$ cat src/rtl/ddr2_rd_arb_pkg.sv
// Shared types and default widths for the ddr2_mgr read-port arbiter.
package ddr2_rd_arb_pkg;

  typedef enum logic [1:0] {
    StIdle = 2'b00,
    StReq  = 2'b01,
    StXfr  = 2'b10,
    StDone = 2'b11
  } state_e;

  localparam int unsigned DefAddrW      = 25;
  localparam int unsigned DefLenW       = 10;
  localparam int unsigned DefDataW      = 32;
  localparam int unsigned DefTimeoutCyc = 4095;

endpackage

$ cat src/rtl/rr_arbiter.sv
// Combinational round-robin pick: first requester at or after the pointer, wrapping.
module rr_arbiter #(
  parameter int unsigned NumReq = 2,
  parameter int unsigned IdxW   = (NumReq > 1) ? $clog2(NumReq) : 1
) (
  input  logic [NumReq-1:0] req_i,
  input  logic [IdxW-1:0]   ptr_i,
  output logic [NumReq-1:0] gnt_o,
  output logic [IdxW-1:0]   idx_o,
  output logic              valid_o
);

  localparam int unsigned CandW = IdxW + 1;

  logic [CandW-1:0] cand;

  always_comb begin
    gnt_o   = '0;
    idx_o   = '0;
    valid_o = 1'b0;
    cand    = '0;
    for (int unsigned off = 0; off < NumReq; off++) begin
      cand = {1'b0, ptr_i} + CandW'(off);
      if (cand >= CandW'(NumReq)) begin
        cand = cand - CandW'(NumReq);
      end
      if (!valid_o && req_i[cand[IdxW-1:0]]) begin
        valid_o = 1'b1;
        idx_o   = cand[IdxW-1:0];
      end
    end
    if (valid_o) begin
      gnt_o[idx_o] = 1'b1;
    end
  end

endmodule

$ cat src/rtl/ddr2_rd_arbiter.sv
// Shares the ddr2_mgr read port between NUM_REQ clients, one burst at a time, round-robin,
// with beat counting, overrun dropping and a per-beat watchdog abort.
module ddr2_rd_arbiter
  import ddr2_rd_arb_pkg::*;
#(
  parameter int unsigned NUM_REQ     = 2,
  parameter int unsigned ADDR_W      = DefAddrW,
  parameter int unsigned LEN_W       = DefLenW,
  parameter int unsigned DATA_W      = DefDataW,
  parameter int unsigned TIMEOUT_CYC = DefTimeoutCyc
) (
  input  logic                      clk,
  input  logic                      rst,
  input  logic [NUM_REQ-1:0]        cli_req_i,
  input  logic [NUM_REQ*ADDR_W-1:0] cli_addr_i,
  input  logic [NUM_REQ*LEN_W-1:0]  cli_len_i,
  output logic [NUM_REQ-1:0]        cli_gnt_o,
  output logic [NUM_REQ-1:0]        cli_valid_o,
  output logic [DATA_W-1:0]         cli_data_o,
  output logic [NUM_REQ-1:0]        cli_done_o,
  output logic                      mem_req_o,
  output logic [ADDR_W-1:0]         mem_addr_o,
  output logic [LEN_W-1:0]          mem_len_o,
  input  logic                      mem_grant_i,
  input  logic [DATA_W-1:0]         mem_data_i,
  input  logic                      mem_data_valid_i,
  output logic                      busy_o,
  output logic                      err_timeout_o
);

  localparam int unsigned IdxW   = (NUM_REQ > 1) ? $clog2(NUM_REQ) : 1;
  localparam int unsigned WdW    = $clog2(TIMEOUT_CYC + 1);
  localparam logic [WdW-1:0] WdLast = WdW'(TIMEOUT_CYC - 1);

  state_e             state_q;
  logic [IdxW-1:0]    ptr_q, owner_q;
  logic [NUM_REQ-1:0] owner_oh_q;
  logic [ADDR_W-1:0]  addr_q;
  logic [LEN_W-1:0]   len_q, beat_q;
  logic [WdW-1:0]     wdog_q;
  logic               mem_req_q, err_q;
  logic [NUM_REQ-1:0] gnt_q, valid_q, done_q;
  logic [DATA_W-1:0]  data_q;

  logic [NUM_REQ-1:0] arb_gnt;
  logic [IdxW-1:0]    arb_idx;
  logic               arb_valid;
  logic [ADDR_W-1:0]  sel_addr;
  logic [LEN_W-1:0]   sel_len;

  rr_arbiter #(
    .NumReq (NUM_REQ),
    .IdxW   (IdxW)
  ) u_rr_arbiter (
    .req_i   (cli_req_i),
    .ptr_i   (ptr_q),
    .gnt_o   (arb_gnt),
    .idx_o   (arb_idx),
    .valid_o (arb_valid)
  );

  always_comb begin
    sel_addr = '0;
    sel_len  = '0;
    for (int unsigned i = 0; i < NUM_REQ; i++) begin
      if (arb_gnt[i]) begin
        sel_addr = cli_addr_i[i*ADDR_W +: ADDR_W];
        sel_len  = cli_len_i[i*LEN_W +: LEN_W];
      end
    end
  end

  always_ff @(posedge clk) begin
    if (rst) begin
      state_q    <= StIdle;
      ptr_q      <= '0;
      owner_q    <= '0;
      owner_oh_q <= '0;
      addr_q     <= '0;
      len_q      <= '0;
      beat_q     <= '0;
      wdog_q     <= '0;
      mem_req_q  <= 1'b0;
      err_q      <= 1'b0;
      gnt_q      <= '0;
      valid_q    <= '0;
      done_q     <= '0;
      data_q     <= '0;
    end else begin
      gnt_q   <= '0;
      valid_q <= '0;
      done_q  <= '0;
      unique case (state_q)
        StIdle: begin
          if (arb_valid) begin
            owner_q    <= arb_idx;
            owner_oh_q <= arb_gnt;
            addr_q     <= sel_addr;
            len_q      <= sel_len;
            gnt_q      <= arb_gnt;
            beat_q     <= '0;
            wdog_q     <= '0;
            // Zero-length bursts never touch the memory port.
            if (sel_len == '0) begin
              done_q  <= arb_gnt;
              state_q <= StDone;
            end else begin
              mem_req_q <= 1'b1;
              state_q   <= StReq;
            end
          end
        end
        StReq: begin
          if (mem_grant_i) begin
            mem_req_q <= 1'b0;
            wdog_q    <= '0;
            state_q   <= StXfr;
          end
        end
        StXfr: begin
          // A beat wins over a coinciding watchdog expiry.
          if (mem_data_valid_i) begin
            data_q  <= mem_data_i;
            valid_q <= owner_oh_q;
            beat_q  <= beat_q + 1'b1;
            wdog_q  <= '0;
            if (beat_q + 1'b1 == len_q) begin
              done_q  <= owner_oh_q;
              state_q <= StDone;
            end
          end else if (wdog_q >= WdLast) begin
            err_q   <= 1'b1;
            done_q  <= owner_oh_q;
            state_q <= StDone;
          end else begin
            wdog_q <= wdog_q + 1'b1;
          end
        end
        StDone: begin
          ptr_q   <= (owner_q == IdxW'(NUM_REQ - 1)) ? '0 : owner_q + 1'b1;
          state_q <= StIdle;
        end
        default: state_q <= StIdle;
      endcase
    end
  end

  assign cli_gnt_o     = gnt_q;
  assign cli_valid_o   = valid_q;
  assign cli_data_o    = data_q;
  assign cli_done_o    = done_q;
  assign mem_req_o     = mem_req_q;
  assign mem_addr_o    = addr_q;
  assign mem_len_o     = len_q;
  assign busy_o        = (state_q != StIdle);
  assign err_timeout_o = err_q;

endmodule

$ cat config.mk
export PLATFORM = ihp-sg13g2
export DESIGN_NAME = ddr2_rd_arbiter
export DESIGN_NICKNAME = d
export VERILOG_FILES = /design/src/rtl/ddr2_rd_arb_pkg.sv /design/src/rtl/rr_arbiter.sv /design/src/rtl/ddr2_rd_arbiter.sv
export SDC_FILE = /design/constraint.sdc
export NUM_CORES = 1
export LEC_CHECK = 0
export ABC_AREA = 1
export BUFFER_PORTS_ARGS = -buffer_cell sg13g2_buf_2
export CORE_ASPECT_RATIO = 1.1
export CORE_UTILIZATION = 45
export DETAILED_ROUTE_END_ITERATION = 10
export GPL_TIMING_DRIVEN = 0
export PLACE_DENSITY = 0.77
export SLEW_MARGIN = 20
export SYNTH_ARGS = -nofsm -noshare
export SYNTH_HDL_FRONTEND = slang
export SYNTH_SLANG_ARGS = --single-unit
$ cat constraint.sdc
create_clock -name clk -period 3.5 [get_ports clk]
set_input_delay 0.525 -clock clk [delete_from_list [all_inputs] [get_ports clk]]
set_output_delay 0.525 -clock clk [all_outputs]
set_load 0.05 [all_outputs]
$ cat ihp-sg13g2_excerpts/config.mk
# From ihp-sg13g2/config.mk (excerpt)
# The design's config.mk overrides what is set with ?=.
export DONT_USE_CELLS += \
sg13g2_lgcp_1 \
sg13g2_sighold \
sg13g2_slgcp_1 \
sg13g2_dfrbp_2
export MIN_ROUTING_LAYER    ?= Metal2
export MAX_ROUTING_LAYER    ?= Metal5
$ cat ihp-sg13g2_excerpts/tech.lef
# From ihp-sg13g2/lef/sg13g2_tech.lef (excerpt)
LAYER Metal1
  TYPE ROUTING ;
  DIRECTION HORIZONTAL ;
  PITCH 0.42 ;
  WIDTH 0.16 ;
END Metal1
LAYER Metal2
  TYPE ROUTING ;
  DIRECTION VERTICAL ;
  PITCH 0.48 ;
  WIDTH 0.20 ;
END Metal2
LAYER Metal3
  TYPE ROUTING ;
  DIRECTION HORIZONTAL ;
  PITCH 0.42 ;
  WIDTH 0.20 ;
END Metal3
LAYER Metal4
  TYPE ROUTING ;
  DIRECTION VERTICAL ;
  PITCH 0.48 ;
  WIDTH 0.20 ;
END Metal4
LAYER Metal5
  TYPE ROUTING ;
  DIRECTION HORIZONTAL ;
  PITCH 0.42 ;
  WIDTH 0.20 ;
END Metal5
# From ihp-sg13g2/lef/sg13g2_stdcell.lef (excerpt)
SITE CoreSite
  CLASS CORE ;
  SIZE 0.48 BY 3.78 ;
END CoreSite
$ cat ihp-sg13g2_excerpts/setRC.tcl
# From ihp-sg13g2/setRC.tcl (excerpt)
# Resistance in kohm and capacitance in pF, per um of wire. Final timing uses extracted values instead.
set_layer_rc -layer Metal2 -resistance 2.53519E-03 -capacitance 1.69121E-04
set_layer_rc -layer Metal3 -resistance 1.54329E-03 -capacitance 1.82832E-04
set_layer_rc -layer Metal4 -resistance 6.31424E-04 -capacitance 1.66454E-04
set_layer_rc -layer Metal5 -resistance 6.84051E-04 -capacitance 8.57431E-05
set_wire_rc -signal -resistance 2.07259E-03 -capacitance 1.73072E-04
set_wire_rc -clock -resistance 2.48603E-03 -capacitance 1.44812E-04
$ cat ihp-sg13g2_excerpts/cells.lib
/* Excerpt of the cell library that the flow read, with its values unchanged. Cells: for some kinds
   of gate, the type with the most instances after synthesis of the first run. It also covers part
   of the worst setup path after synthesis of the first run. Delay tables are given for some arcs of
   that path. The other tables are samples, cut to their first index points. Everything else is left
   out. */
/* ihp-sg13g2/lib/sg13g2_stdcell_typ_1p20V_25C.lib */
library (sg13g2_stdcell_typ_1p20V_25C) {
  delay_model : table_lookup;
  capacitive_load_unit (1,pf);
  leakage_power_unit : "1pW";
  time_unit : "1ns";
  voltage_unit : "1V";
  nom_temperature : 25;
  nom_voltage : 1.2;
  operating_conditions (sg13g2_stdcell_typ_1p20V_25C) {
    process : 1;
    temperature : 25;
    voltage : 1.2;
  }
  lu_table_template (TIMING_DELAY_7x7ds1) {
    variable_1 : input_net_transition;
    variable_2 : total_output_net_capacitance;
  }
  power_lut_template (passive_POWER_7x1ds1) {
    variable_1 : input_transition_time;
  }
  cell (sg13g2_a21oi_1) {
    area : 9.072;
    cell_leakage_power : 114.477;
    pin (Y) {
      direction : "output";
      function : "!((A1*A2)+B1)";
    }
    pin (A1) {
      direction : "input";
      capacitance : 0.00301392;
    }
    pin (A2) {
      direction : "input";
      capacitance : 0.00304949;
    }
    pin (B1) {
      direction : "input";
      capacitance : 0.00287829;
    }
  }
  cell (sg13g2_and2_1) {
    area : 9.072;
    pin (X) {
      direction : "output";
      function : "(A*B)";
      timing () {
        related_pin : "B";
        timing_sense : positive_unate;
        timing_type : combinational;
        cell_fall (TIMING_DELAY_7x7ds1) {
          index_1 ("0.0186, 0.0966, 0.174, 0.3294, 0.6408, 1.263, 2.5074");
          index_2 ("0.001, 0.0234, 0.039, 0.0648, 0.108, 0.18, 0.3");
          values ( \
            "0.0614448, 0.117965, 0.153018, 0.210706, 0.306659, 0.466508, 0.732921", \
            "0.0973659, 0.155017, 0.190214, 0.247848, 0.344, 0.503835, 0.770086", \
            "0.120862, 0.179861, 0.215178, 0.272913, 0.36892, 0.528953, 0.795142", \
            "0.154212, 0.216689, 0.252002, 0.309939, 0.406068, 0.566132, 0.832455", \
            "0.199945, 0.269128, 0.304506, 0.362277, 0.458214, 0.618285, 0.88465", \
            "0.256306, 0.336777, 0.373573, 0.431159, 0.526749, 0.68673, 0.952606", \
            "0.325908, 0.424188, 0.463893, 0.524454, 0.62005, 0.77953, 1.04597" \
          );
        }
      }
    }
    pin (A) {
      direction : "input";
      capacitance : 0.00254256;
    }
    pin (B) {
      direction : "input";
      capacitance : 0.00253612;
    }
  }
  cell (sg13g2_dfrbpq_1) {
    area : 48.9888;
    cell_leakage_power : 510.516;
    pin (Q) {
      direction : "output";
      function : "IQ";
    }
    pin (CLK) {
      direction : "input";
      capacitance : 0.00276968;
      internal_power () {
        rise_power (passive_POWER_7x1ds1) {
          index_1 ("0.0186, 0.0966, 0.174");
          values ( \
            "0.0110468, 0.0106605, 0.0106869" \
          );
        }
      }
    }
    pin (D) {
      direction : "input";
      capacitance : 0.00141962;
    }
    pin (RESET_B) {
      direction : "input";
      capacitance : 0.00508666;
    }
    ff (IQ,IQN) {
      clear : "RESET_B'";
      clocked_on : "CLK";
      next_state : "D";
    }
  }
  cell (sg13g2_inv_1) {
    area : 5.4432;
    cell_leakage_power : 63.0032;
    pin (Y) {
      direction : "output";
      function : "!(A)";
    }
    pin (A) {
      direction : "input";
      capacitance : 0.00286745;
    }
  }
  cell (sg13g2_nand2_1) {
    area : 7.2576;
    cell_leakage_power : 81.2456;
    pin (Y) {
      direction : "output";
      function : "!(A*B)";
    }
    pin (A) {
      direction : "input";
      capacitance : 0.00288593;
    }
    pin (B) {
      direction : "input";
      capacitance : 0.00297812;
    }
  }
  cell (sg13g2_nand2_2) {
    area : 10.8864;
    pin (Y) {
      direction : "output";
      function : "!(A*B)";
      timing () {
        related_pin : "B";
        timing_sense : negative_unate;
        timing_type : combinational;
        cell_fall (TIMING_DELAY_7x7ds1) {
          index_1 ("0.0186, 0.0966, 0.174, 0.3294, 0.6408, 1.263, 2.5074");
          index_2 ("0.001, 0.0468, 0.078, 0.1296, 0.216, 0.36, 0.6");
          values ( \
            "0.0335398, 0.133185, 0.199677, 0.309473, 0.493418, 0.799786, 1.31017", \
            "0.0573555, 0.170153, 0.237361, 0.347459, 0.53152, 0.838136, 1.34871", \
            "0.0707263, 0.201703, 0.271956, 0.383336, 0.567648, 0.874229, 1.38559", \
            "0.0874377, 0.253501, 0.332187, 0.450887, 0.638709, 0.946017, 1.45676", \
            "0.109149, 0.33448, 0.431088, 0.567201, 0.771483, 1.08904, 1.60204", \
            "0.141235, 0.454795, 0.580609, 0.752435, 0.993675, 1.34648, 1.8855", \
            "0.190172, 0.620193, 0.797667, 1.02807, 1.33693, 1.76615, 2.37824" \
          );
        }
      }
    }
    pin (A) {
      direction : "input";
      capacitance : 0.00559162;
    }
    pin (B) {
      direction : "input";
      capacitance : 0.00571313;
    }
  }
  cell (sg13g2_nor2_1) {
    area : 7.2576;
    pin (Y) {
      direction : "output";
      function : "!(A+B)";
      timing () {
        related_pin : "A";
        timing_sense : negative_unate;
        timing_type : combinational;
        cell_fall (TIMING_DELAY_7x7ds1) {
          index_1 ("0.0186, 0.0966, 0.174, 0.3294, 0.6408, 1.263, 2.5074");
          index_2 ("0.001, 0.0234, 0.039, 0.0648, 0.108, 0.18, 0.3");
          values ( \
            "0.025147, 0.0766595, 0.111257, 0.168277, 0.263659, 0.422567, 0.687349", \
            "0.0514367, 0.123247, 0.160424, 0.218452, 0.313842, 0.472716, 0.7375", \
            "0.0665129, 0.158645, 0.202051, 0.265063, 0.362905, 0.521918, 0.786488", \
            "0.0866908, 0.21205, 0.267323, 0.343777, 0.45335, 0.618683, 0.883989", \
            "0.113926, 0.290583, 0.365769, 0.466, 0.602317, 0.793894, 1.07699", \
            "0.148626, 0.400171, 0.507214, 0.64446, 0.829718, 1.07396, 1.41199", \
            "0.191444, 0.541828, 0.697173, 0.897456, 1.15292, 1.49153, 1.93182" \
          );
        }
      }
    }
    pin (A) {
      direction : "input";
      capacitance : 0.00304068;
    }
    pin (B) {
      direction : "input";
      capacitance : 0.00291906;
    }
  }
  cell (sg13g2_o21ai_1) {
    area : 9.072;
    cell_leakage_power : 126.64;
    pin (Y) {
      direction : "output";
      function : "!((A1+A2)*B1)";
    }
    pin (A1) {
      direction : "input";
      capacitance : 0.00337155;
    }
    pin (A2) {
      direction : "input";
      capacitance : 0.0033406;
    }
    pin (B1) {
      direction : "input";
      capacitance : 0.00320963;
    }
  }
}
# The excerpt's cells in the synthesized netlist of the first run
[synth_cell_usage]
columns = ["cell_type", "n", "area_um2"]
rows = [
  ["nand2_1", 106, 769.3],
  ["dfrbpq_1", 102, 4996.9],
  ["inv_1", 95, 517.1],
  ["a21oi_1", 83, 753.0],
  ["o21ai_1", 57, 517.1],
  ["nor2_1", 35, 254.0],
  ["nand2_2", 9, 98.0],
  ["and2_1", 1, 9.1],
  ["other types (20)", 126, 1297.9],
  ["total", 614, 9212.3],
]

# Worst setup path after synthesis of the first run, arc by arc
# No wires, ideal clock.
[synth_path_start]
path_kind = "input to register"
port_arrival_ns = 0.5250
[synth_arcs]
columns = ["cell_type", "pins", "edges", "input_slew_ns", "fanout", "load_cap_pF", "arc_delay_ns", "t_out_ns"]
rows = [
  ["nor2_1", "A to Y", "rise to fall", 0.0000, 2, 0.0056, 0.0284, 0.5534],
  ["and2_1", "B to X", "fall to fall", 0.0244, 2, 0.0087, 0.0835, 0.6368],
  ["nor2_1", "B to Y", "fall to rise", 0.0377, 2, 0.0060, 0.0714, 0.7082],
  ["inv_1", "A to Y", "rise to fall", 0.0710, 2, 0.0059, 0.0483, 0.7566],
  ["nor2_1", "B to Y", "fall to rise", 0.0342, 1, 0.0060, 0.0698, 0.8264],
  ["nand2_2", "B to Y", "rise to fall", 0.0698, 4, 0.0142, 0.0805, 0.9069],
  ["inv_2", "A to Y", "fall to rise", 0.0590, 2, 0.0114, 0.0443, 0.9513],
  ["nand2_2", "A to Y", "rise to fall", 0.0377, 4, 0.0139, 0.0627, 1.0140],
  ["nor3_2", "C to Y", "fall to rise", 0.0559, 5, 0.0155, 0.1241, 1.1381],
  ["nand3_1", "A to Y", "rise to fall", 0.1362, 2, 0.0079, 0.1262, 1.2643],
  ["xor2_1", "B to X", "fall to fall", 0.1058, 1, 0.0028, 0.1199, 1.3841],
  ["nor2_1", "B to Y", "fall to rise", 0.0534, 1, 0.0014, 0.0482, 1.4323],
]
[synth_path_end]
t_arrival_ns = 1.4323
required_ns = 3.3785
setup_slack_ns = 1.9462

==> impl.org, run 1 <==
** Run status
- The flow ran to the end, but the final reports show violations.
- The final reports fail on max-fanout violations.

** Routing
- Before antenna repair, the detailed router went through 4 iterations.
- Metal2 WL :: about 12000 µm
- After detailed routing, the average wire length per cell comes to approximately 23 µm.
- For this run, design rule violations remaining after detail routing come to 0.
- The final layout contains routed wiring with a total length of between 20000 and 25000 µm.
- Detail-routed via count per cell :: between 5 and 6
- Metal4 routed WL :: about 650 µm
- Count of vias placed by the detailed router :: about 5000
- For this block, the initial DRC count from the detailed router was between 200 and 250.
- The routed design uses around 9600 µm of Metal3 wire.
- The count of nets left with antenna violations once routing finished came out at 0.

** Logic synthesis
- Register bit count reported by yosys :: between 100 and 150
- Number of synthesis warnings :: 1
- Library cell occupying the most area in the post-synthesis netlist :: sg13g2_dfrbpq_1
- Of the synthesized area, sequential elements account for a little over half.
- In this run the biggest area consumer among cell types represents a little over half of the synthesized area.
- Post-synthesis instance area :: slightly above 0.009 mm²
- Synthesis handed over a netlist of about 610 instances.
- After synthesis, the netlist uses 28 different library cells.
- Dominant cells by area after synthesis :: sg13g2_dfrbpq_1 (54%), sg13g2_nand2_1 (8.4%), sg13g2_a21oi_1 (8.2%), sg13g2_inv_1 (5.6%), sg13g2_o21ai_1 (5.6%)
- Mean area per synthesized cell :: 15.0 µm²

** Floorplan
- Count of standard-cell rows :: 39
- Measured along the y axis, the die boundary spans 185 µm.
- # IOs :: around 180
- Number of well taps :: 0
- For this configuration, the core starts out at a cell density of roughly 46%.
- Die area :: 0.0317 mm²
- The floorplan step defined a core boundary enclosing 0.0200 mm².
- Horiz. Die Dim :: approximately 170 µm

** Setup path
- Worst r2r path cells :: 11
- Data arrival time of the worst path :: 1.98 ns
- Startpoint of the most critical setup path :: cli_req_i[0]
- Crit-path max cell delay :: 0.20 ns
- Required time of the critical path :: 3.66 ns
- Worst Setup Path Type :: in2reg
- Capturing element type of the critical path :: flop
- The number of buffers and inverters on the critical path is 7.
- Counting stages on the worst path, the most repeated cell is sg13g2_buf_1.
- The slowest stage of the critical path belongs to the cell sg13g2_buf_1.
- The startpoint identified for the worst register-to-register timing path is ptr_q$_SDFFE_PP0P_.
- Cell family with the largest share of critical-path delay :: buffers and inverters
- Internal reg-to-reg setup slack :: ~1.8 ns
- Of all nets on the critical path, the largest fanout is 8.
- The worst setup path is launched from an input pin.
- Worst path cell trace :: buf_2 -> inv_1 -> o21ai_1 -> buf_2 -> buf_1 -> buf_1 -> buf_1 -> o21ai_1 -> nor4_1 -> nand2_1 -> inv_1 -> nand2_1 -> a21oi_1
- In this run the critical register-to-register path is captured at cli_done_o[0]$_SDFF_PP0_.

** CTS
- CTS H-tree lvls :: 4
- Clock-pin slew was measured on the worst setup and hold paths at 0.03 ns.
- CTS Hold Buffers Added :: 0
- Maximum count of clock buffers along a single path :: 2
- CTS tree :: built
- Postcts setup bufs :: 0
- The number of clock buffers added by TritonCTS is 17.
- Clock root buffer :: sg13g2_buf_8
- For the worst-skew pair, the clock arrives at the later sink with an insertion delay of approximately 0.30 ns.
- Count of cells resized by post-cts repair :: 0
- Sinks on Clock Net :: about 100

** Timing
- Static timing analysis puts the maximum clock frequency at between 500 and 600 MHz.
- Pins over their fanout limit :: 1
- The worst path meets setup with roughly 1.7 ns of slack.
- The number of pins with negative max-slew slack in the final report was 0.
- Pin slew with the least headroom to its limit :: 0.230 ns
- Setup violations remaining at the end of the flow were counted as 0.
- Worst clock skew :: ~0.0052 ns
- Final critical path time including I/O delays and setup :: roughly 1.8 ns
- Final Cycle Share :: between 50% and 60%
- Slew margin rel. :: roughly nine tenths
- Endpoints failing hold :: 0
- Setup repair after global routing left no endpoint under its margin.
- For the final routed database, the setup TNS stands at 0 ns.

** Min path
- The path class of the tightest hold or removal check is reg2reg.
- Endpoint of the worst hold path :: ptr_q$_SDFFE_PP0P_
- Along the worst hold path, the cell count comes to 1.
- Worst hold start :: owner_q$_SDFFE_PP0P_

** GRT
- Initial antenna violation count :: 0
- GRT Overall Usage :: 9.57%
- The first global-routing pass estimated 33500 µm of wire.
- The number of global-route vias before repair is approximately 4900.
- Grt ovf :: 0
- Largest net degree at the start of global routing :: 17

** Placed design
- At the end of routability-driven placement, the weighted congestion stood at 0.595.
- Setup slack after placement :: ~1.3 ns
- Port buffering added 182 buffers.
- Hpwl dp :: about 18000 µm

** Cells and area
- Fill cells :: 1101
- Net count, final :: 1058
- The number of antenna diodes in the final layout is 0.
- From synthesis to final layout, the design area changed by 37.3%.
- The library cell used most frequently in the layout, excluding fill and tap cells, is sg13g2_buf_2.
- Commonest cells after routing, fill and taps aside :: sg13g2_buf_2 (183), sg13g2_nand2_1 (106), sg13g2_inv_1 (105)
- Share of final-layout standard cells stronger than drive strength 1 :: a little under a quarter
- Cells fill 63.2% of the core in the end.

** Pwr
- Static Leakage :: roughly 520 nW
- In this run the power density over the cells is roughly 270 mW/mm².
- The worst-case IR drop observed on VDD is 3.72 mV.

** Job
- Count of max-cap constraint violations :: 0
[worst max path at each step]
| stage | to | slack, ns | depth (start not counted) |
|---|---|---|---|
| 3_3_place_gp | cli_done_o[0]$_SDFF_PP0_ | 1.63 | 11 |
| 5_1_grt | cli_done_o[0]$_SDFF_PP0_ | 1.46 | 13 |
| 6_report | cli_done_o[0]$_SDFF_PP0_ | 1.68 | 13 |
| 2_1_floorplan | wdog_q[7]$_SDFFE_PP0P_ | 1.95 | 12 |
| 3_5_place_dp | cli_done_o[0]$_SDFF_PP0_ | 1.33 | 13 |
| 4_1_cts | cli_done_o[0]$_SDFF_PP0_ | 1.64 | 13 |
[metrics by stage]
step	hold WS, ns	cells	total power, mW	cell area [µm²]
global route	0.317	958	3.49	12600
finish	0.299	958	3.37	12600
detailed placement	0.293	931	2.35	11800
floorplan	0.261	715	2.14	9950
CTS	0.302	958	3.39	12600
global placement	0.280	897	2.32	11600
[cells by family (layout without fill, tap and decap cells)]
| group | count (synthesis) | in the layout | share of synthesized area, % |
|---|---|---|---|
| AND/OR/NAND/NOR | 198 | 198 | 17.5 |
| buffers and inverters | 131 | 374 | 9.06 |
| XOR/XNOR | 8 | 8 | 1.26 |
| AO/OA/AOI/OAI | 174 | 174 | 17.8 |
| flip-flops | 102 | 102 | 54.2 |
| other | 1 | 102 | 0.0788 |
[final cells by class]
class | instances | area (µm²) | area share [%]
Buffer | 35 | 310 | 2.45
Clock buffer | 17 | 749 | 5.92
Tie cell | 102 | 740 | 5.85
Sequential cell | 102 | 5000 | 39.5
Multi-Input combinational cell | 380 | 3370 | 26.7
Clock inverter | 10 | 54.4 | 0.430
Timing Repair Buffer | 216 | 1900 | 15.0
Inverter | 96 | 524 | 4.15
[where the power goes]
group / internal [mW] / switching [mW] / total [mW]
clock: 0.692 / 0.344 / 1.04
sequential: 1.73 / 0.0432 / 1.77
combinational: 0.173 / 0.390 / 0.563
[flip-flops by register name, summed over array words and instances (netlist names)]
name,count
wdog_q,12
mem_req_o,1
state_q,2
ptr_q,1
owner_oh_q,1
cli_data_o,32
cli_done_o,2
mem_len_o,10
err_timeout_o,1
mem_addr_o,25
beat_q,10
owner_q,1
cli_gnt_o,2
cli_valid_o,2
[synth_stat cells]
cell type / count
sg13g2_nand2_2: 9
sg13g2_nor2b_2: 1
sg13g2_nand2b_1: 7
sg13g2_buf_1: 32
sg13g2_a21oi_1: 83
sg13g2_nand3_1: 15
sg13g2_tiehi: 1
sg13g2_inv_1: 95
sg13g2_nor3_1: 10
sg13g2_inv_2: 1
sg13g2_buf_16: 1
sg13g2_dfrbpq_1: 102
sg13g2_nor3_2: 4
sg13g2_nor4_2: 1
sg13g2_nor4_1: 1
sg13g2_and2_1: 1
sg13g2_nand2_1: 106
sg13g2_nor2_2: 2
sg13g2_xnor2_1: 2
sg13g2_nor2_1: 35
sg13g2_a21oi_2: 1
sg13g2_o21ai_1: 57
sg13g2_xor2_1: 6
sg13g2_buf_2: 1
sg13g2_nor2b_1: 2
sg13g2_buf_8: 1
sg13g2_a22oi_1: 33
sg13g2_nand4_1: 4
[layer usage]
metal | share of wire (%) | vias up | GRT usage (%)
Metal5 | 0.063 | - | 0
Metal4 | 2.9 | 2 | 0
Metal3 | 43 | 98 | 14.8
Metal2 | 54 | 2127 | 24.4
Metal1 | - | 2658 | -
Note: power is estimated with default switching activity, not from simulation.
==> run 2, diff against run 1 <==
==> constraint.sdc (replaced) <==
create_clock -name clk -period 1.75 [get_ports clk]
set_input_delay 0.2625 -clock clk [delete_from_list [all_inputs] [get_ports clk]]
set_output_delay 0.2625 -clock clk [all_outputs]
set_load 0.05 [all_outputs]
==> impl.org, run 2 (same netlist as run 1, synthesis figures left out) <==
** Run status
- Result of the run :: finished, violations left
- The checks that failed: max-fanout violations.

** Timing
- After layout, the worst path uses 90.8% of the clock period.
- Based on the critical path, the design can be clocked at up to around 630 MHz.
- The max-fanout violation count came to 1 (unchanged).
- Final setup margin :: 0.161 ns (-1.52 ns)
- Slew Limit Fails :: 0 (unchanged)
- The smallest clock period supported by the final layout is computed as 1.59 ns.
- Unrepaired setup endpoints after global routing :: no
- The final hold violation count was 0 (unchanged).
- Worst clock skew :: 0.00838 ns (+0.00319 ns)
- The setup TNS is 0 ns (unchanged).
- The worst relative slew slack came to 90.7% (-0.12 points).
- Final setup violation count :: 0 (unchanged)
- Pin slew with the least headroom to its limit :: 0.233 ns (+0.00294 ns)

** Min path
- Path type of the worst min-delay path :: in2reg

** Routing
- The DRC marker count from the first detailed-route iteration was 228 (+2.7%).
- DRT Pass-1 Iters :: 4 (unchanged)
- The via-per-instance ratio is 5.04 (-1.2%).
- Metal4 routed WL :: 757 µm (+17%)
- The average wire per cell in the routed design was 23.2 µm (about the same).
- The wire length on Metal2 came to 12000 µm (-0.19%).
- Total wire length :: 22300 µm (+0.18%)
- The total length of routed Metal3 wires was 9580 µm (-0.34%).
- The via total after detailed routing was 4831 (-1.1%).
- The number of antenna-violating nets in the routed design was 0 (unchanged).
- The number of design rule violations left after detail routing came to 0 (unchanged).

** GRT
- The global-route wire length before repair came to 33500 µm (unchanged).
- The maximum number of pins on one net before global-route repair was 17 (unchanged).
- The global-route Metal2 utilization was 24.4% (unchanged).
- The total routing usage reported by global routing came to 9.57% (unchanged).
- The remaining global-route overflow is 0 (unchanged).
- Routing layer with the top usage in global route :: Metal2
- Initial antenna violation count :: 0 (unchanged)
- Metal4 GRT Util :: 0% (unchanged)
- The Metal3 demand-to-capacity share in global routing is 14.8% (unchanged).
- The number of global-route vias before repair is 4929 (unchanged).

** Setup path
- The number of cells on the worst reg-to-reg path was 13 (+2).
- Critical Path Sink :: cli_done_o[0]$_SDFF_PP0_
- The maximum fanout encountered on the critical timing path was 6 (-2).
- The required arrival time at the worst endpoint came to 1.91 ns (-1.75 ns).
- Capturing element type of the critical path :: flop
- The flop-to-flop setup slack is 0.16 ns (-1.65 ns).
- Data arrival time of the worst path :: 1.75 ns (-0.23 ns)
- The critical path in this run is classified as reg2reg.
- Capturing point of the worst reg2reg path :: cli_done_o[0]$_SDFF_PP0_
- Reg-to-Reg Start :: beat_q[1]$_SDFFE_PP0P_
- STA classifies the critical path startpoint as a flop.
- The critical path starts at beat_q[1]$_SDFFE_PP0P_.

** Cells and area
- Net count, final :: 1059 (+0.095%)
- The antenna diode count was 0 (unchanged).
- The proportion of layout cells with a drive suffix above 1 was 23.7% (+0.60 points).
- Commonest cells after routing, fill and taps aside :: sg13g2_buf_2 (186), sg13g2_nand2_1 (106), sg13g2_inv_1 (105)
- Fill cells :: 1098 (-0.27%)
- The library cell used most frequently in the layout, excluding fill and tap cells, is sg13g2_buf_2.
- Flip-flop count of the largest register, all copies and words added :: 32 (unchanged)
- Area growth, synth to finish :: 37.7%

** CTS
- Maximum count of clock buffers along a single path :: 2 (unchanged)
- CTS H-tree lvls :: 4 (unchanged)
- The quantity of hold-fixing buffers added after cts is 0 (unchanged).
- Sinks on Clock Net :: 102 (unchanged)
- Clock root buffer :: sg13g2_buf_8
- TritonCTS built the clock tree.
- The clock latency on the worst-skew pair was 0.30 ns (about the same).
- TritonCTS buffer count :: 17 (unchanged)
- The post-CTS clock slew at the launch and capture registers of the worst setup and hold paths came to 0.03 ns (about the same).

** Floorplan
- Horiz. Die Dim :: 171 µm (unchanged)
- The floorplan row count came to 39 (unchanged).
- # IOs :: 184 (unchanged)
- The die outline area came to 0.0317 mm² (unchanged).
- Overall die height :: 185 µm (unchanged)
- The standard cell core area is 0.0200 mm² (unchanged).
- The count of inserted tapcells came to 0 (unchanged).
- Initial standard-cell utilization of the core :: 46.0% (unchanged)

** Pwr
- The power per standard cell area was 532 mW/mm² (+100%).
- Static Leakage :: 521 nW (-0.27%)
- VDD IR-drop max :: 7.43 mV (+100%)

** Placed design
- Hpwl dp :: 18400 µm (unchanged)
- The final weighted congestion in routability-driven placement came to 0.595 (unchanged).
- The worst slack after detailed placement is -0.154 ns (-1.49 ns).
- The number of buffers inserted by port buffering was 182 (unchanged).

** Job
- Count of max-cap constraint violations :: 0 (unchanged)
[run 2: cell types whose count changed in the layout (fill, tap and decap cells not counted), sizes merged]
| cell | change |
|---|---|
| buf | +1 |
[run 2: area by class of cell]
type                       instances  area, µm²  share of cell area, %
clock buffer                      17        749                   5.91
tie                              102        740                   5.84
clock inverter                    10       54.4                  0.429
buffer                            35        310                   2.45
sequential                       102       5000                   39.4
timing repair buffer             217       1930                   15.2
multi-input combinational        380       3370                   26.6
inverter                          96        524                   4.13
[run 2: worst min-delay path by stage]
stage                     slack (ns)                          end                        from  depth (start not counted)
after floorplan                 0.26           ptr_q$_SDFFE_PP0P_        owner_q$_SDFFE_PP0P_                          1
after global placement          0.28      wdog_q[10]$_SDFFE_PP0P_     wdog_q[10]$_SDFFE_PP0P_                          2
after detailed placement        0.29   err_timeout_o$_SDFFE_PP0P_  err_timeout_o$_SDFFE_PP0P_                          2
after CTS                       0.10   cli_data_o[9]$_SDFFE_PP0P_               mem_data_i[9]                          3
after global routing             0.1  cli_data_o[25]$_SDFFE_PP0P_              mem_data_i[25]                          3
final                           0.13  cli_data_o[25]$_SDFFE_PP0P_              mem_data_i[25]                          3
[run 2: what timing repair did]
item                                    in CTS  in global routing
pin swaps                                    0                  1
resized for setup                            1                  6
endpoints found under the hold margin        0                  0
setup buffers                                0                  1
endpoints found under the setup margin       1                  5
[run 2: where the power goes]
group | internal (mW) | switching, mW | total, mW
sequential | 3.46 | 0.0864 | 3.55
combinational | 0.348 | 0.780 | 1.13
clock | 1.38 | 0.690 | 2.08
total | 5.19 | 1.56 | 6.75
[run 2: per-layer routing]
layer	share of wire (%)	vias to the layer above
Metal5	0	-
Metal4	3.4	0
Metal3	43	103
Metal2	54	2070
Metal1	-	2658
[run 2: worst max-delay path, cell delays in order (launching register included)]
cell,delay (ns)
sg13g2_dfrbpq_1,0.22
sg13g2_buf_16,0.09
sg13g2_nand2_2,0.06
sg13g2_nor3_2,0.11
sg13g2_nand3_1,0.17
sg13g2_nor2_2,0.09
sg13g2_nand3_1,0.10
sg13g2_buf_4,0.11
sg13g2_xor2_1,0.11
sg13g2_xor2_1,0.14
sg13g2_nand2_2,0.08
sg13g2_nand2_2,0.06
sg13g2_nand2_2,0.05
sg13g2_a21oi_1,0.08
[run 2: through the flow]
step / power, mW / instance area (µm²) / std cells / hold WS (ns) / util [%]
5_1_grt: 6.98 / 12700 / 959 / 0.0980 / 63.3
3_5_place_dp: 4.70 / 11800 / 931 / 0.293 / 59.1
3_3_place_gp: 4.65 / 11600 / 897 / 0.280 / 57.9
4_1_cts: 6.78 / 12700 / 958 / 0.101 / 63.2
6_report: 6.75 / 12700 / 959 / 0.127 / 63.3
2_1_floorplan: 4.27 / 9950 / 715 / 0.261 / -
==> run 3, diff against run 2 <==
--- a/config.mk
+++ b/config.mk
@@ -11,6 +11,7 @@
 export CORE_UTILIZATION = 45
 export DETAILED_ROUTE_END_ITERATION = 10
 export GPL_TIMING_DRIVEN = 0
+export MAX_ROUTING_LAYER = Metal4
 export PLACE_DENSITY = 0.77
 export SLEW_MARGIN = 20
 export SYNTH_ARGS = -nofsm -noshare
==> impl.org, run 3 (same netlist as run 1, synthesis figures left out) <==
** Run status
- Result of the run :: finished, violations left
- Violated checks :: max-fanout violations

** Placed design
- The final weighted congestion in routability-driven placement came to 0.750 (+26%).
- Post-placement cell area :: 0.0118 mm² (unchanged)
- Hpwl dp :: 18400 µm (unchanged)
- Port Buffer Count :: 182 (unchanged)
- The worst slack after detailed placement was -0.154 ns (unchanged).

** Floorplan
- Number of well taps :: 0 (unchanged)
- The standard cell core area came to 0.0200 mm² (unchanged).
- The horizontal extent of the die came to 171 µm (unchanged).
- # IOs :: 184 (unchanged)
- Initial standard-cell utilization of the core :: 46.0% (unchanged)
- Count of standard-cell rows :: 39 (unchanged)
- Die area :: 0.0317 mm² (unchanged)
- Overall die height :: 185 µm (unchanged)

** CTS
- The quantity of hold-fixing buffers added after cts is 0 (unchanged).
- TritonCTS buffer count :: 17 (unchanged)
- The total number of clock tree sinks came to 102 (unchanged).
- Post-CTS clock slew at the launch and capture registers of the worst setup and hold paths :: 0.03 ns (about the same)
- The tree is rooted in a sg13g2_buf_8.
- CTS H-tree lvls :: 4 (unchanged)
- TritonCTS built the clock tree.
- Maximum count of clock buffers along a single path :: 2 (unchanged)
- The clock latency on the worst-skew pair is 0.30 ns (about the same).

** Timing
- Final setup margin :: 0.155 ns (-0.00520 ns)
- The setup TNS was 0 ns (unchanged).
- The final period demand of the worst path came to 1.59 ns (+0.00520 ns).
- The final hold violation count is 0 (unchanged).
- Setup repair after global routing left no endpoint under its margin.
- Worst clock skew :: 0.00667 ns (-0.00170 ns)
- The worst-margin pin slew was 0.226 ns (-0.00712 ns).
- Final Cycle Share :: 91.1% (+0.30 points)
- Pins over their fanout limit :: 1 (unchanged)
- Maximum operating frequency :: 627 MHz (-0.33%)
- Slew Limit Fails :: 0 (unchanged)
- The count of final setup violators was 0 (unchanged).
- Slew margin rel. :: 91.0% (+0.28 points)

** GRT
- The total routing usage reported by global routing was 13.3% (+3.7 points).
- Largest net degree at the start of global routing :: 17 (unchanged)
- Grt ovf :: 0 (unchanged)
- Via count of the first global-routing pass :: 4966 (+0.75%)
- The initial antenna violation count was 0 (unchanged).
- The global-route wire length before repair came to 33500 µm (about the same).

** Cells and area
- The library cells used most frequently in the layout, excluding fill and tap cells, are sg13g2_buf_2 (186), sg13g2_nand2_1 (106), sg13g2_inv_1 (105).
- Area growth, synth to finish :: 37.7% (unchanged)
- The flip-flop count of the largest register, all copies and words added is 32 (unchanged).
- Share of final-layout standard cells stronger than drive strength 1 :: 23.7% (unchanged)
- The final-stage net count was 1059 (unchanged).
- Combined area of the multi-input logic cells :: 0.00337 mm² (unchanged)
- The filler cell count in the final layout came to 1098 (unchanged).
- Antenna fix cells :: 0 (unchanged)
- Area occupied by registers :: 0.00500 mm² (unchanged)
- The cell area after layout was 0.0127 mm² (unchanged).
- Most common library cell in the layout ignoring fill and taps :: sg13g2_buf_2

** Setup path
- The critical path is of the reg2reg type.
- The number of cells on the worst reg-to-reg path was 13 (unchanged).
- Data arrival time of the worst path :: 1.76 ns (about the same)
- The maximum fanout encountered on the critical timing path was 6 (unchanged).
- Critical Path Source Type :: flop
- Internal reg-to-reg setup slack :: 0.16 ns (about the same)
- The required arrival time at the worst endpoint is 1.91 ns (about the same).
- In this design, the largest share of critical-path delay is due to simple AND/OR/NAND/NOR gates.
- The maximum cell stage delay along the critical path was 0.22 ns (about the same).
- Capturing point of the worst reg2reg path :: cli_done_o[0]$_SDFF_PP0_
- STA classifies the critical path endpoint as a flop.
- Slowest-stage cell, CP :: sg13g2_dfrbpq_1
- The count of buffering cells on the critical path with inverters included is 2 (unchanged).
- The worst register-to-register path begins at beat_q[1]$_SDFFE_PP0P_.
- The critical path goes through buf_16 -> nand2_2 -> nor3_2 -> nand3_1 -> nor2_2 -> nand3_1 -> buf_4 -> xor2_1 -> xor2_1 -> nand2_2 -> nand2_2 -> nand2_2 -> a21oi_1.
- The cell that appears most often on the critical path is sg13g2_nand2_2.

** Pwr
- Net switching component of the power :: 1.55 mW (-0.22%)
- Sequential group share of total power :: 52.6% (about the same)
- The power share of the clock group was 30.7% (about the same).
- The internal cell power was 5.19 mW (about the same).
- The combinational share of power was 16.7% (about the same).
- Total Power :: 6.75 mW (about the same)
- The power per standard cell area is 532 mW/mm² (about the same).
- The worst IR drop on VDD came to 7.45 mV (+0.17%).
- Fraction of power spent switching nets :: 23.0% (-0.039 points)
- The reported leakage power came to 521 nW (unchanged).

** Routing
- The via-per-instance ratio is 5.06 (+0.37%).
- Metal3 routed WL :: 9550 µm (-0.39%)
- Total wire length :: 22300 µm (about the same)
- Post-DR wirelength/cell :: 23.3 µm (about the same)
- The via total after detailed routing came to 4849 (+0.37%).
- The DRC marker count from the first detailed-route iteration was 225 (-1.3%).
- The number of design rule violations left after detail routing was 0 (unchanged).
- The number of search-and-repair iterations in the first detailed-routing pass came to 4 (unchanged).
- The number of antenna-violating nets in the routed design came to 0 (unchanged).
- After detailed routing, no signal wire sits above Metal4.
- Metal4 routed WL :: 880 µm (+16%)
- Metal2 WL :: 11900 µm (-0.60%)

** Job
- The number of violations of the max-capacitance limit was 0 (unchanged).

** Min path
- The path with the worst hold slack has its endpoint at cli_data_o[25]$_SDFFE_PP0P_.
- Worst hold path stage count :: 3 (unchanged)
- The startpoint identified for the worst hold timing path is mem_data_i[25].
- The path class of the tightest hold or removal check is in2reg.
[run 3: power by group through the flow]
stage	clock network (mW)	registers (mW)	logic [mW]
after detailed placement	0	3.58	1.12
final	2.07	3.55	1.13
after global routing	2.21	3.56	1.22
after CTS	2.11	3.55	1.13
after floorplan	0	3.90	0.370
after global placement	0	3.57	1.08
[run 3: worst max path at each step]
stage / end / slack [ns] / cells after the start / startpoint
floorplan: cli_done_o[0]$_SDFF_PP0_ / 0.40 / 12 / beat_q[1]$_SDFFE_PP0P_
global placement: cli_done_o[0]$_SDFF_PP0_ / 0.14 / 11 / cli_req_i[0]
detailed placement: cli_done_o[0]$_SDFF_PP0_ / -0.15 / 13 / cli_req_i[0]
CTS: cli_done_o[0]$_SDFF_PP0_ / 0.05 / 12 / ptr_q$_SDFFE_PP0P_
global route: cli_done_o[0]$_SDFF_PP0_ / 0.002 / 11 / ptr_q$_SDFFE_PP0P_
finish: cli_done_o[0]$_SDFF_PP0_ / 0.16 / 13 / beat_q[1]$_SDFFE_PP0P_
[run 3: repair_timing]
| action | CTS | global route |
|---|---|---|
| resized for setup | 1 | 6 |
| pin swaps | 0 | 1 |
| setup buffers | 0 | 1 |
| setup endpoints to repair | 1 | 5 |
[run 3: metal layers]
metal   GRT usage, %  vias up
Metal1             -     2656
Metal2          24.6     2083
Metal3          14.7      110
Metal4             0        0
Metal5             -        -
[run 3: area by class of cell]
type | instances | area share (%)
plain buffers | 35 | 2.45
clock buffers | 17 | 5.91
clock inverters | 10 | 0.429
multi-input cells | 380 | 26.6
inverters | 96 | 4.13
flip-flops and latches | 102 | 39.4
repair buffers | 217 | 15.2
tie cells | 102 | 5.84
[run 3: metrics by stage]
stage,hold slack (ns),cells,utilization [%]
after floorplan,0.261,715,-
after global placement,0.280,897,57.9
after detailed placement,0.293,931,59.1
after CTS,0.101,958,63.2
after global routing,0.0841,959,63.3
final,0.128,959,63.3
[run 3: worst register-to-register path: stages, from the launching register on]
cell and delay (ns):
sg13g2_dfrbpq_1 0.22, sg13g2_buf_16 0.09, sg13g2_nand2_2 0.06, sg13g2_nor3_2 0.12, sg13g2_nand3_1 0.17, sg13g2_nor2_2 0.09
sg13g2_nand3_1 0.10, sg13g2_buf_4 0.11, sg13g2_xor2_1 0.11, sg13g2_xor2_1 0.14, sg13g2_nand2_2 0.08, sg13g2_nand2_2 0.06
sg13g2_nand2_2 0.05, sg13g2_a21oi_1 0.08
